===== src/rtl/mem_arbiter.sv =====
// mem_arbiter: shares one single-port memory between the fetch stage (IF)
// and the memory stage (DM). One access is in flight at a time; the winner's
// request is registered onto the memory port and completion is signalled by
// a one-cycle valid pulse MEM_LAT+1 cycles after issue.
// Optional build macro MEM_ARB_RR_EN: simultaneous requests alternate between
// DM and IF through a last-grant register; without it DM always wins ties.

`ifndef ISIZE
`define ISIZE 16
`endif
`ifndef DSIZE
`define DSIZE 16
`endif

module mem_arbiter #(
  parameter int unsigned MEM_LAT = 1
) (
  input  logic              clk,
  input  logic              rst,
  input  logic              if_req,
  input  logic [`ISIZE-1:0] if_addr,
  output logic [`DSIZE-1:0] if_rdata,
  output logic              if_valid,
  input  logic              dm_req,
  input  logic              dm_wen,
  input  logic [`DSIZE-1:0] dm_addr,
  input  logic [`DSIZE-1:0] dm_wdata,
  output logic [`DSIZE-1:0] dm_rdata,
  output logic              dm_valid,
  output logic              if_stall,
  output logic              dm_stall,
  output logic              mem_en,
  output logic              mem_wen,
  output logic [`DSIZE-1:0] mem_addr,
  output logic [`DSIZE-1:0] mem_wdata,
  input  logic [`DSIZE-1:0] mem_rdata
);

  typedef enum logic [1:0] {
    IDLE    = 2'd0,
    BUSY_IF = 2'd1,
    BUSY_DM = 2'd2
  } state_t;

  localparam logic [2:0] LAT_INIT = 3'(MEM_LAT);

  state_t     state;
  logic [2:0] cnt;
  logic       grant_dm;

`ifdef MEM_ARB_RR_EN
  // 1 when the most recent grant went to IF, so DM is next in line on a tie
  logic last_if;

  // Tie-break alternates; a lone requester always wins
  always_comb begin
    grant_dm = 1'b0;
    if (dm_req && !if_req)
      grant_dm = 1'b1;
    else if (dm_req && if_req)
      grant_dm = last_if;
  end

  // Remember who received the last grant, regardless of whether it was a tie
  always_ff @(posedge clk or posedge rst) begin
    if (rst)
      last_if <= 1'b1;
    else if (state == IDLE && (if_req || dm_req))
      last_if <= !grant_dm;
  end
`else
  // Fixed priority: DM holds the older instruction so it wins any tie
  always_comb begin
    grant_dm = dm_req;
  end
`endif

  // Freeze a stage while its request is outstanding and not yet completing
  always_comb begin
    if_stall = if_req && !if_valid;
    dm_stall = dm_req && !dm_valid;
  end

  // Arbitration FSM with registered memory-port and completion outputs
  always_ff @(posedge clk or posedge rst) begin
    if (rst) begin
      state     <= IDLE;
      cnt       <= '0;
      mem_en    <= 1'b0;
      mem_wen   <= 1'b0;
      mem_addr  <= '0;
      mem_wdata <= '0;
      if_rdata  <= '0;
      dm_rdata  <= '0;
      if_valid  <= 1'b0;
      dm_valid  <= 1'b0;
    end else begin
      mem_en   <= 1'b0;
      if_valid <= 1'b0;
      dm_valid <= 1'b0;
      case (state)
        IDLE: begin
          if (if_req || dm_req) begin
            mem_en <= 1'b1;
            cnt    <= LAT_INIT;
            if (grant_dm) begin
              mem_addr  <= dm_addr;
              mem_wdata <= dm_wdata;
              mem_wen   <= dm_wen;
              state     <= BUSY_DM;
            end else begin
              mem_addr  <= `DSIZE'(if_addr);
              mem_wdata <= '0;
              mem_wen   <= 1'b0;
              state     <= BUSY_IF;
            end
          end
        end
        BUSY_IF: begin
          if (cnt == '0) begin
            if_rdata <= mem_rdata;
            if_valid <= 1'b1;
            state    <= IDLE;
          end else begin
            cnt <= cnt - 3'd1;
          end
        end
        BUSY_DM: begin
          if (cnt == '0) begin
            // mem_wen still reflects this access: writes leave dm_rdata alone
            if (!mem_wen)
              dm_rdata <= mem_rdata;
            dm_valid <= 1'b1;
            state    <= IDLE;
          end else begin
            cnt <= cnt - 3'd1;
          end
        end
        default: state <= IDLE;
      endcase
    end
  end

endmodule


===== config.mk =====
export PLATFORM = asap7
export DESIGN_NAME = mem_arbiter
export DESIGN_NICKNAME = d
export VERILOG_FILES = /design/src/rtl/mem_arbiter.sv
export SDC_FILE = /design/constraint.sdc
export NUM_CORES = 1
export LEC_CHECK = 0
export ABC_AREA = 1
export BUFFER_PORTS_ARGS = -buffer_cell BUFx3_ASAP7_75t_R
export CORE_MARGIN = 2
export CORE_UTILIZATION = 43
export CORNER = TC
export DETAILED_ROUTE_END_ITERATION = 10
export PLACE_DENSITY = 0.71
export SLEW_MARGIN = 20
export SYNTH_ARGS = -nofsm -noshare
export SYNTH_HDL_FRONTEND = slang
export SYNTH_SLANG_ARGS = --single-unit

===== constraint.sdc =====
# times in ps, capacitances in fF
create_clock -name clk -period 340 [get_ports clk]
set_input_delay 34 -clock clk [delete_from_list [all_inputs] [get_ports clk]]
set_output_delay 34 -clock clk [all_outputs]
set_load 0.5 [all_outputs]

* After elaboration in Yosys (flattened, before gate mapping)
Cells that the tools add are included.
** Storage, ports and cells
- Bits of input ports :: 69
- Logic and storage cells :: 46
- Output and inout port bits :: 70
- Bits in registers :: 73
** Cells by class
- Reduce and logical (&&, ||, !) cells :: 14
- Equal/unequal tests :: 5
- Muxes and demuxes :: 15
- $add $sub $neg :: 1
- Bitwise logic cells :: 1
** Operators with widths (count)
- 16-bit two-way mux :: 2
- 1-bit two-way mux :: 6
- 2-bit two-way mux :: 3
- 3-bit two-way mux :: 2
- 3-bit case mux with 2 select lines :: 1
- 2-bit AND reduction :: 3
- 3-bit AND reduction :: 2
- 2-bit != test (second input constant) :: 2
- 2-bit case mux with 2 select lines :: 1
- 3-bit logical NOT :: 1
- 3-bit by 1-bit subtractor with 3-bit output (second input constant) :: 1
- 2-bit by 1-bit == test with 1-bit output (second input constant) :: 1
- 2-bit == test (second input constant) :: 1
- 1-bit logical AND :: 2
- 1-bit logical NOT :: 2
- 2-bit logical NOT :: 1
- 2-bit by 1-bit != test with 1-bit output (second input constant) :: 1
- 2-bit nonzero test :: 1
- 2-bit OR reduction :: 1
- 1-bit logical OR :: 1
- 1-bit NOT :: 1

* Depth between registers and ports, before layout
Gate-level depths: netlist of the first run.
- Depth after elaboration :: 4
- Gate-level depth with buffers :: 7
- Depth with buffers taken out :: 6

* Least setup slack after synthesis of the first run
Ideal clock, no wire load.
- Path kind :: reg2reg
- Start :: register state[1]
- End :: register cnt[2]
- Path slack :: 94.8 ps
- Cell stages (with the launch flop) :: 6
- Path buffers :: 0
- Arrival :: 217.0 ps
- Library setup time :: 28.2 ps
- Period minus slack after synthesis :: 245.2 ps
- Data required time :: 311.8 ps
- Cells stage by stage :: DFFASRHQNx1 NAND2x2 NOR2x2 AOI21x1 INVx1 AOI21x1
** On the way
- Cells in the longest elaborated chain, start to end :: 4
- Elaborated cells between the ends (all ways) :: 9
- Those cells by class :: 4 x eq/ne; 1 x mux; 4 x reduce/logical
** RTL lines
- from (decl) :: RTL line 47 : state_t state;
- from (signal assigned) :: RTL line 87 : state <= IDLE;
- from (signal assigned) :: RTL line 110 : state <= BUSY_DM;
- from (signal assigned) :: RTL line 115 : state <= BUSY_IF;
- 2-bit == test / 2-bit by 1-bit == test with 1-bit output (equally long branches) :: RTL line 101 : case (state)
- 2-bit OR reduction (no source line)
- 2-bit != test (no source line) / 2-bit nonzero test (equally long branches)
- 3-bit AND reduction (no source line)
- to (signal assigned) :: RTL line 125 : cnt <= cnt - 3'd1;
- to (signal assigned) :: RTL line 136 : cnt <= cnt - 3'd1;
- to (decl) :: RTL line 48 : logic [2:0] cnt;
Parallel ways exist; a longest one is shown, timed or not.
A chain may end at the register's enable or synchronous reset.

* Worst setup path after layout of the first run
- Start :: register state[1]
- End :: register mem_addr[1]
** On the way
- Cells in the longest elaborated chain, start to end :: 2
** RTL lines
- 2-bit logical NOT :: RTL line 101
- 2-bit AND reduction (no source line)
- to (signal assigned) :: RTL line 107 : mem_addr <= dm_addr;
- to (signal assigned) :: RTL line 112 : mem_addr <= `DSIZE'(if_addr);
- to (decl) :: RTL line 34 : output logic [`DSIZE-1:0] mem_addr,
No other way between the ends.

==> results.sh, run 1 <==
export IMPL_status="finished clean"
export IMPL_ant_nets=0
export IMPL_overflow=0
export IMPL_wl_microns=1270
export IMPL_diodes=0
export IMPL_final_common_cell="BUFx3"
export IMPL_die_h_microns=15.2
export IMPL_relSlewSlack_pct=58.4
export IMPL_m2Wirelength_microns=465
export IMPL_max_cap_violations=0
export IMPL_cts_buffers=9
export IMPL_min_path_type="in -> async"
export IMPL_powerDensity_nw_per_um2=17700
export IMPL_ir_drop_mv=7.55
export IMPL_io_buffers=138
export IMPL_synth_cells=362
export IMPL_netlist_cell_type_count=27
export IMPL_worstSetupEndpointType="flip-flop"
export IMPL_grt_pass1_wl_microns=1980
export IMPL_clkTransAtPathRegs_ps=22
export IMPL_clkSinkCount=73
export IMPL_area_growth_pct=37.9
export IMPL_seq_area_frac_synth_pct=51.1
export IMPL_tns_ps=0
export IMPL_rr_endpoint="mem_addr[1]"
export IMPL_synth_area_sq_um=54.2
export IMPL_wire_per_inst_microns=1.83
export IMPL_m3_length_microns=545
export IMPL_r2r_slack_ps=62
export IMPL_fin_crit_sh_pct=81.6
export IMPL_crit_required_ps=385
export IMPL_nNetsFinal=674
export IMPL_post_drt_via_cell_ratio=5.76
export IMPL_io_pin_count=139
export IMPL_worst_pin_slew_ps=133
export IMPL_placed_cells=640
export IMPL_ys_warnings_count=1
export IMPL_std_cell_rows=40
export IMPL_place_gp_congestion=0.556
export IMPL_final_hold_viol_count=0
export IMPL_worst_setup_path_type="reg -> reg"
export IMPL_drv_slew=0
export IMPL_drcViolationCount=0
export IMPL_grt_usage_pct=6.66
export IMPL_ys_seq_elements=73
export IMPL_clk_insertion_delay_late_ps=62
export IMPL_setup_viol=0
export IMPL_die_area_sq_um=232
export IMPL_htreeDepth=3
export IMPL_period_needed_ps=278
export IMPL_cts_root_buf="BUFx4"
export IMPL_start_util_pct=45.1
export IMPL_dr_pass1_iters=4
export IMPL_worstPathMaxFanout=24
export IMPL_fmax_mhz=3600
export IMPL_post_cts_setup_buffers=0
export IMPL_drive_gt1_share_pct=40.8
export IMPL_fin_skew_ps=3.80
export IMPL_core_area_sq_um=120
export IMPL_gr_usage_m3_pct=12.1
export IMPL_die_w_microns=15.2
export IMPL_avgSynthCellArea_sq_um=0.150
export IMPL_grt_pass1_vias=3784
export IMPL_grt_max_degree=74
export IMPL_cts_tree="done"
export IMPL_start_kind="flip-flop"
export IMPL_rsz0062_at_grt="false"
export IMPL_r2r_start="state[1]"
export IMPL_stdcell_count=690
export IMPL_mostFrequentLayoutCells="BUFx3, INVx1, DFFASRHQNx1, TIEHIx1, NAND2x1"
export IMPL_wl_m4_microns=179
export IMPL_grt_busiest_layer="M2"
export IMPL_vias=3972
export IMPL_cts_max_path_buffers=2
export IMPL_hpwl_microns=985
export IMPL_first_iter_violations=135
export IMPL_fillers=655
export IMPL_m2_usage_pct=14.3
export IMPL_multiInputGateArea_sq_um=21.1
export IMPL_m4_usage_pct=4.03
export IMPL_ff_latch_area_sq_um=27.7
export IMPL_leakagePower_nw=50.7
export IMPL_r2r_cells=5
export IMPL_cts_repair_resized=0
export IMPL_crit_arrival_ps=322
## worst max path at each step
stage                     depth (start not counted)            to  startpoint  slack [ps]
after floorplan                                   5        cnt[2]    state[1]          95
after global placement                            5  mem_addr[15]    state[1]          78
after detailed placement                          5   mem_addr[0]    state[1]          71
after CTS                                         5   mem_addr[3]    state[1]          66
after global routing                              5   mem_addr[0]    state[1]          53
final                                             5   mem_addr[1]    state[1]          62
## what timing repair did
item                                   4_1_cts  5_1_grt
hold buffers                                34        0
endpoints found under the hold margin       50        0
setup endpoints to repair                    0        0
## area by class of cell
class,count,share of cell area (%)
inverter,79,4.78
tie,73,4.27
tap,80,3.12
timing repair buffer,176,20.2
clock inverter,1,0.0976
sequential,73,37.0
clock buffer,15,2.30
multi-input combinational,193,28.2
## worst max-delay path: stages (launching register included)
cell and delay (ps):
DFFASRHQNx1 91, NAND2x2 41, NOR2x2 44, BUFx6f 43
NOR2x1 16, AO21x1 18
## through the flow
stage	setup WS (ps)	area (sq um)	util [%]	hold slack (ps)	power [mW]
after CTS	65.7	74.7	62.2	3.19	1.34
after floorplan	94.8	57.3	-	41.2	0.937
final	62.5	74.7	62.2	0.194	1.32
after detailed placement	70.8	70.4	58.6	57.0	1.16
after global routing	53.2	74.7	62.2	1.69	1.38
after global placement	77.6	70.4	58.6	56.6	1.15
## flip-flops by register name, indices dropped and copies added (netlist names)
name and cells:
if_valid 1, state 2, mem_wdata 16, mem_wen 1
dm_valid 1, mem_en 1, mem_addr 16, if_rdata 16
cnt 3, dm_rdata 16
## metal layers
metal	vias up	part of all wire [%]
M6	0	0
M7	-	0
M5	0	5.9
M3	255	43
M4	73	14
M1	1529	-
M2	2115	37
## report_power, final
part / total, mW / internal [mW] / switching, mW / leakage [nW]
Sequential: 0.490 / 0.415 / 0.0755 / 12.3
Combinational: 0.659 / 0.326 / 0.333 / 36.2
Clock: 0.174 / 0.0915 / 0.0828 / 2.21
Total: 1.32 / 0.832 / 0.491 / 50.7
## cell families (layout without fill, tap and decap cells)
group	count (synthesis)	count (layout)	synth area share [%]
simple gates	103	103	20.0
buf+inv	95	271	9.98
compound gates	88	88	18.2
flops	73	73	51.1
xor+xnor	2	2	0.592
other cells	1	73	0.0807
## synth_stat cells
master,count,area [sq um]
OAI21x1,34,3.97
XNOR2x2,1,0.160
NOR2x1,19,1.66
BUFx5,1,0.117
NAND3x2,1,0.292
AO22x1,7,0.919
AO21x1,22,1.92
NAND3x1,16,2.57
DFFASRHQNx1,73,27.7
NAND2x1,40,3.50
AND2x2,19,1.66
AO21x2,11,1.12
INVx1,74,3.24
INVx3,2,0.146
INVx2,3,0.175
AO22x2,10,1.46
BUFx4f,2,0.233
BUFx12f,1,0.262
XOR2x2,1,0.160
NOR2x2,5,0.729
AOI21x1,3,0.350
BUFx3,5,0.437
TIEHIx1,1,0.0437
NAND2x2,3,0.437
BUFx2,3,0.219
OAI22x1,1,0.146
BUFx6f,4,0.583
No activity file was read; power rests on OpenSTA's default activity.
==> run 2: changes to the inputs <==
Settings changed: PLACE_DENSITY 0.71 to 0.74.
Clock period 340 ps to 250 ps, I/O delays scaled along.
==> run 2 against run 1 <==
  * Worst setup slack got worse by 52 ps
  * Routed wire length rose by 6.3%
  * Final cell count grew 8.8%
  * Utilization rose by 4.0 points
  * Power grew 40%
  * Non-clock buffer count increased by 61
  * Sequential share of layout area decreased by 2.3 points
==> results.sh, run 2 (same netlist as run 1, synthesis figures left out) <==
export IMPL_status="finished clean"
export IMPL_min_path_type="in -> reg"
export IMPL_clk_insertion_delay_late_ps=62
export IMPL_max_stage_delay_ps=84
export IMPL_leakagePower_nw=56.2
export IMPL_grt_max_degree=55
export IMPL_overflow=0
export IMPL_fmax_mhz=4170
export IMPL_grt_pass1_wl_microns=2090
export IMPL_r2r_start="cnt[0]"
export IMPL_worst_setup_path_type="reg -> reg"
export IMPL_path_cells="NAND3x2, NOR2x2, BUFx6f, NAND2x1, OAI21x1"
export IMPL_worstSetupEndpointType="flip-flop"
export IMPL_powerDensity_nw_per_um2=23300
export IMPL_worst_slack_ps=10.2
export IMPL_first_iter_violations=100
export IMPL_period_needed_ps=240
export IMPL_drive_gt1_share_pct=46.2
export IMPL_start_kind="flip-flop"
export IMPL_grt_usage_pct=6.99
export IMPL_diodes=0
export IMPL_ir_drop_mv=9.79
export IMPL_fillers=606
export IMPL_area_growth_pct=46.8
export IMPL_final_common_cell="BUFx3"
export IMPL_drcViolationCount=0
export IMPL_die_area_sq_um=232
export IMPL_io_pin_count=139
export IMPL_max_cap_violations=0
export IMPL_wire_per_inst_microns=1.79
export IMPL_hpwl_microns=986
export IMPL_fin_crit_sh_pct=95.9
export IMPL_holdPathEnd="mem_addr[6]"
export IMPL_crit_arrival_ps=295
export IMPL_io_buffers=138
export IMPL_relSlewSlack_pct=70.8
export IMPL_htreeDepth=3
export IMPL_path_delay_family="simple AND/OR/NAND/NOR gates"
export IMPL_drv_slew=0
export IMPL_setup_viol=0
export IMPL_worst_pin_slew_ps=93.5
export IMPL_wl_microns=1350
export IMPL_r2r_cells=5
export IMPL_dr_pass1_iters=6
export IMPL_nNetsFinal=735
export IMPL_start_util_pct=45.1
export IMPL_cts_buffers=9
export IMPL_grt_pass1_vias=4057
export IMPL_final_hold_viol_count=0
export IMPL_path_buf_inv=1
export IMPL_worstHoldPathCells=3
export IMPL_crit_required_ps=306
export IMPL_die_h_microns=15.2
export IMPL_ant_nets=0
export IMPL_rsz0062_at_grt="true"
export IMPL_ff_latch_area_sq_um=27.7
export IMPL_clkTransAtPathRegs_ps=22
export IMPL_mostFrequentLayoutCells="BUFx3, BUFx2, INVx1, DFFASRHQNx1, TIEHIx1"
export IMPL_cts_root_buf="BUFx4"
export IMPL_place_gp_congestion=0.580
export IMPL_worstPathMaxFanout=33
export IMPL_place_ws_ps=5.64
export IMPL_std_cell_rows=40
export IMPL_fin_skew_ps=3.52
export IMPL_cts_max_path_buffers=2
export IMPL_post_drt_via_cell_ratio=5.72
export IMPL_vias=4299
export IMPL_die_w_microns=15.2
export IMPL_stdcell_count=751
export IMPL_core_area_sq_um=120
export IMPL_clkSinkCount=73
export IMPL_r2r_slack_ps=10
export IMPL_rr_endpoint="if_rdata[3]"
export IMPL_multiInputGateArea_sq_um=21.1
export IMPL_cp_slowest_cell="DFFASRHQNx1"
export IMPL_cts_tree="done"
export IMPL_hp_start="if_addr[6]"
export IMPL_placed_cells=644
==> run 2: changes by cell type in the layout (fill, tap and decap cells not counted), moves of 2 or more <==
cell	before	now
BUFx8	1	3
BUFx3	139	145
BUFx2	37	86
INVx3	3	6
==> run 2: tightest hold or removal path, stage by stage <==
cell    delay, ps
BUFx3          14
AO21x1         19
AO21x2         24
==> run 2: repair_timing <==
item,CTS,global route
endpoints found under the setup margin,0,44
hold endpoints to repair,76,10
resized for setup,0,2
hold buffers,76,10
setup buffers,0,5
==> run 2: power breakdown <==
part           total, mW  internal [mW]  switching (mW)  leakage, nW
Sequential         0.661          0.563          0.0975         12.3
Combinational      0.957          0.482           0.476         41.8
Clock              0.231          0.111           0.120         2.12
==> run 2: metal layers <==
layer | track usage [%] | wire length [microns]
M7 | 0 | 0
M4 | 3.91 | 197
M2 | 15.3 | 495
M6 | 0 | 0
M5 | 2.89 | 72
M3 | 12.6 | 581
==> run 2: layout make-up <==
class / count / share of cell area, %
clock buffers: 12 / 1.81
clock inverters: 4 / 0.385
inverters: 79 / 4.51
multi-input cells: 193 / 26.5
flip-flops and latches: 73 / 34.8
well taps: 80 / 2.93
tie cells: 73 / 4.01
repair buffers: 237 / 25.1
==> run 2: how the worst max path moves through the flow <==
| stage | depth (start not counted) | end | slack (ps) | from |
|---|---|---|---|---|
| floorplan | 5 | cnt[2] | 5 | state[1] |
| CTS | 2 | mem_wen | 0.4 | mem_wen |
| global placement | 5 | dm_rdata[7] | 10 | cnt[0] |
| finish | 5 | if_rdata[3] | 10 | cnt[0] |
| global route | 5 | if_rdata[3] | -0.9 | state[1] |
| detailed placement | 5 | dm_rdata[1] | 6 | cnt[0] |
==> run 2: through the flow <==
stage | hold slack [ps] | cell area [sq um] | total power [mW] | util [%] | TNS (ps)
2_1_floorplan | 32.2 | 57.3 | 1.27 | - | 0
3_5_place_dp | 46.0 | 70.9 | 1.59 | 59.0 | 0
5_1_grt | 0.296 | 79.5 | 1.93 | 66.2 | -1.23
3_3_place_gp | 45.0 | 70.9 | 1.58 | 59.0 | 0
6_report | 3.51 | 79.5 | 1.85 | 66.2 | 0
4_1_cts | 0.0625 | 78.2 | 1.84 | 65.1 | 0
==> run 3: changes to the inputs <==
Settings changed: ABC_AREA 1 to unset.
==> run 3 against run 2 <==
  * Maximum frequency is 0.65% lower
  * Worst hold slack worse by 0.67 ps
  * Clock skew rose by 0.41 ps
  * Clock power grew 4%
  * Final cell count down 2.9%
  * Sequential share of layout area is 1.5 points higher
  * Combinational power shrank 8.6%
  * Critical path depth is 1 higher
  * Largest cell class unchanged
==> results.sh, run 3 <==
export IMPL_area_growth_pct=42.4
export IMPL_power_mw=1.78
export IMPL_cts_repair_resized=0
export IMPL_grt_max_degree=74
export IMPL_avgSynthCellArea_sq_um=0.144
export IMPL_clkTransAtPathRegs_ps=22
export IMPL_first_iter_violations=152
export IMPL_wl_m4_microns=173
export IMPL_relSlewSlack_pct=61.1
export IMPL_clkSinkCount=73
export IMPL_worstHoldPathCells=4
export IMPL_worstPathMaxFanout=17
export IMPL_ys_seq_elements=73
export IMPL_cp_slowest_cell="DFFASRHQNx1"
export IMPL_clk_insertion_delay_late_ps=62
export IMPL_io_buffers=138
export IMPL_fin_skew_ps=3.93
export IMPL_final_hold_viol_count=0
export IMPL_start_kind="flip-flop"
export IMPL_fin_area_sq_um=76.3
export IMPL_cts_root_buf="BUFx4"
export IMPL_seq_area_frac_synth_pct=51.7
export IMPL_r2r_cells=6
export IMPL_max_cap_violations=0
export IMPL_stdcell_count=729
export IMPL_grt_pass1_wl_microns=2070
export IMPL_die_w_microns=15.2
export IMPL_synth_largest_area_cell="DFFASRHQNx1"
export IMPL_period_needed_ps=241
export IMPL_dpl_cell_area_sq_um=69.7
export IMPL_crit_required_ps=292
export IMPL_drv_slew=0
export IMPL_io_pin_count=139
export IMPL_yosysTopAreaCellShare_pct=51.7
export IMPL_fillers=640
export IMPL_worst_pin_slew_ps=124
export IMPL_final_common_cell="BUFx3"
export IMPL_crit_arrival_ps=283
export IMPL_setup_viol=0
export IMPL_path_delay_family="flip-flops"
export IMPL_synth_area_sq_um=53.6
export IMPL_drive_gt1_share_pct=44.2
export IMPL_vias=4332
export IMPL_core_area_sq_um=120
export IMPL_ant_nets=0
export IMPL_htreeDepth=3
export IMPL_std_cell_rows=40
export IMPL_overflow=0
export IMPL_powerDensity_nw_per_um2=23400
export IMPL_m3_length_microns=607
export IMPL_max_stage_delay_ps=85
export IMPL_hpwl_microns=973
export IMPL_synthTopCellsByCount="INVx1, DFFASRHQNx1, AOI21x1"
export IMPL_place_gp_congestion=0.538
export IMPL_worstSetupEndpointType="flip-flop"
export IMPL_drcViolationCount=0
export IMPL_fmax_mhz=4140
export IMPL_synth_cells=372
export IMPL_diodes=0
export IMPL_min_path_type="in -> reg"
export IMPL_die_h_microns=15.2
export IMPL_dr_pass1_iters=3
export IMPL_nNetsFinal=714
export IMPL_path_cells="NAND2x2, AO21x2, INVx4, OA211x2, BUFx2, AOI21x1"
export IMPL_synth_flop_cell="DFFASRHQNx1"
export IMPL_netlist_cell_type_count=31
export IMPL_m2Wirelength_microns=498
export IMPL_die_area_sq_um=230
export IMPL_wire_per_inst_microns=1.82
export IMPL_cts_max_path_buffers=2
export IMPL_start_util_pct=44.8
export IMPL_ys_warnings_count=1
export IMPL_mostFrequentLayoutCells="BUFx3, INVx1, DFFASRHQNx1, TIEHIx1, BUFx2"
export IMPL_leakagePower_nw=54.2
export IMPL_grt_usage_pct=6.85
export IMPL_async_reset_ff_share_pct=100
export IMPL_synthTopCellsByArea="DFFASRHQNx1, INVx1, AOI21x1, AO22x1, OA211x2"
export IMPL_cts_tree="done"
export IMPL_path_buf_inv=2
export IMPL_rsz0062_at_grt="false"
export IMPL_wl_microns=1330
export IMPL_post_drt_via_cell_ratio=5.94
export IMPL_ir_drop_mv=11.3
export IMPL_tns_ps=0
export IMPL_cts_buffers=9
export IMPL_synth_most_common_cell="INVx1"
export IMPL_placed_cells=648
export IMPL_worst_setup_path_type="reg -> reg"
export IMPL_cp_num_cells=6
export IMPL_status="finished clean"
export IMPL_fin_crit_sh_pct=96.5
export IMPL_grt_pass1_vias=4042
run 3: cell types whose count changed in the layout (fill, tap and decap cells not counted), moves of 15 or more:
cell     delta
OAI21x1    -34
INVx1      +31
AOI21x1    +29
NAND2x1    -22
AO21x1     -20
BUFx2      -20
OA21x2     +19
NOR2x1     -18
OA211x2    +18
OR4x1      +17
AND5x1     +16
NAND3x1    -15
run 3: kinds of logic (layout without fill, tap and decap cells):
logic type / Yosys count / in the layout / synth area share, %
other: 1 / 73 / 0.0817
buffers and inverters: 136 / 341 / 14.5
DFF: 73 / 73 / 51.7
and+or+nand+nor: 68 / 68 / 12.8
xor gates and xnor gates: 1 / 1 / 0.299
AOI/OAI and AO/OA: 93 / 93 / 20.6
run 3: report_power, final:
group | internal (mW) | switching [mW]
Sequential | 0.575 | 0.0925
Combinational | 0.479 | 0.396
Clock | 0.120 | 0.120
Total | 1.17 | 0.608
run 3: metal layers:
layer  up-vias  GRT usage [%]  share of wire [%]
M1        1676              -                  -
M2        2282           15.5                 38
M3         309           12.8                 46
M4          65           3.49                 13
M5           0           1.96                3.7
M6           0              0                  0
M7           -              0                  0
run 3: repair_timing:
action                                  CTS  global route
endpoints found under the setup margin    0             0
hold buffers                             65             1
hold endpoints to repair                 83             1
setup buffers                             0             0
run 3: final cells by class:
type / instances / area (sq um) / area share (%)
Multi-Input combinational cell: 162 / 18.1 / 23.7
Clock inverter: 3 / 0.248 / 0.325
Tap cell: 80 / 2.33 / 3.06
Clock buffer: 12 / 1.53 / 2.01
Tie cell: 73 / 3.19 / 4.19
Timing Repair Buffer: 219 / 18.5 / 24.2
Sequential cell: 73 / 27.7 / 36.3
Inverter: 107 / 4.75 / 6.23
run 3: path summary, 6_finish.rpt:
check                            start      endpoint  slack (ps)
min in group asynchronous          rst      dm_valid          10
max reg2reg                   state[0]  mem_addr[15]           9
min                        dm_addr[12]  mem_addr[12]           3
min reg2reg                mem_addr[0]   mem_addr[0]          57
max                           state[0]  mem_addr[15]           9
max in group asynchronous          rst        cnt[2]         198
run 3: tightest hold or removal path, delay by kind of cell:
kind                   cells  cell delay [ps]
AOI/OAI and AO/OA          2               33
buffers and inverters      1               14
and+or+nand+nor            1                7
run 3: through the flow:
stage / setup slack [ps] / utilization [%] / hold WS [ps]
final: 8.64 / 63.8 / 2.84
after global routing: 1.65 / 63.8 / 0.296
after global placement: 19.9 / 58.3 / 46.9
after detailed placement: 17.2 / 58.3 / 47.3
after CTS: 10.3 / 63.7 / 0.129
after floorplan: 11.7 / - / 31.7
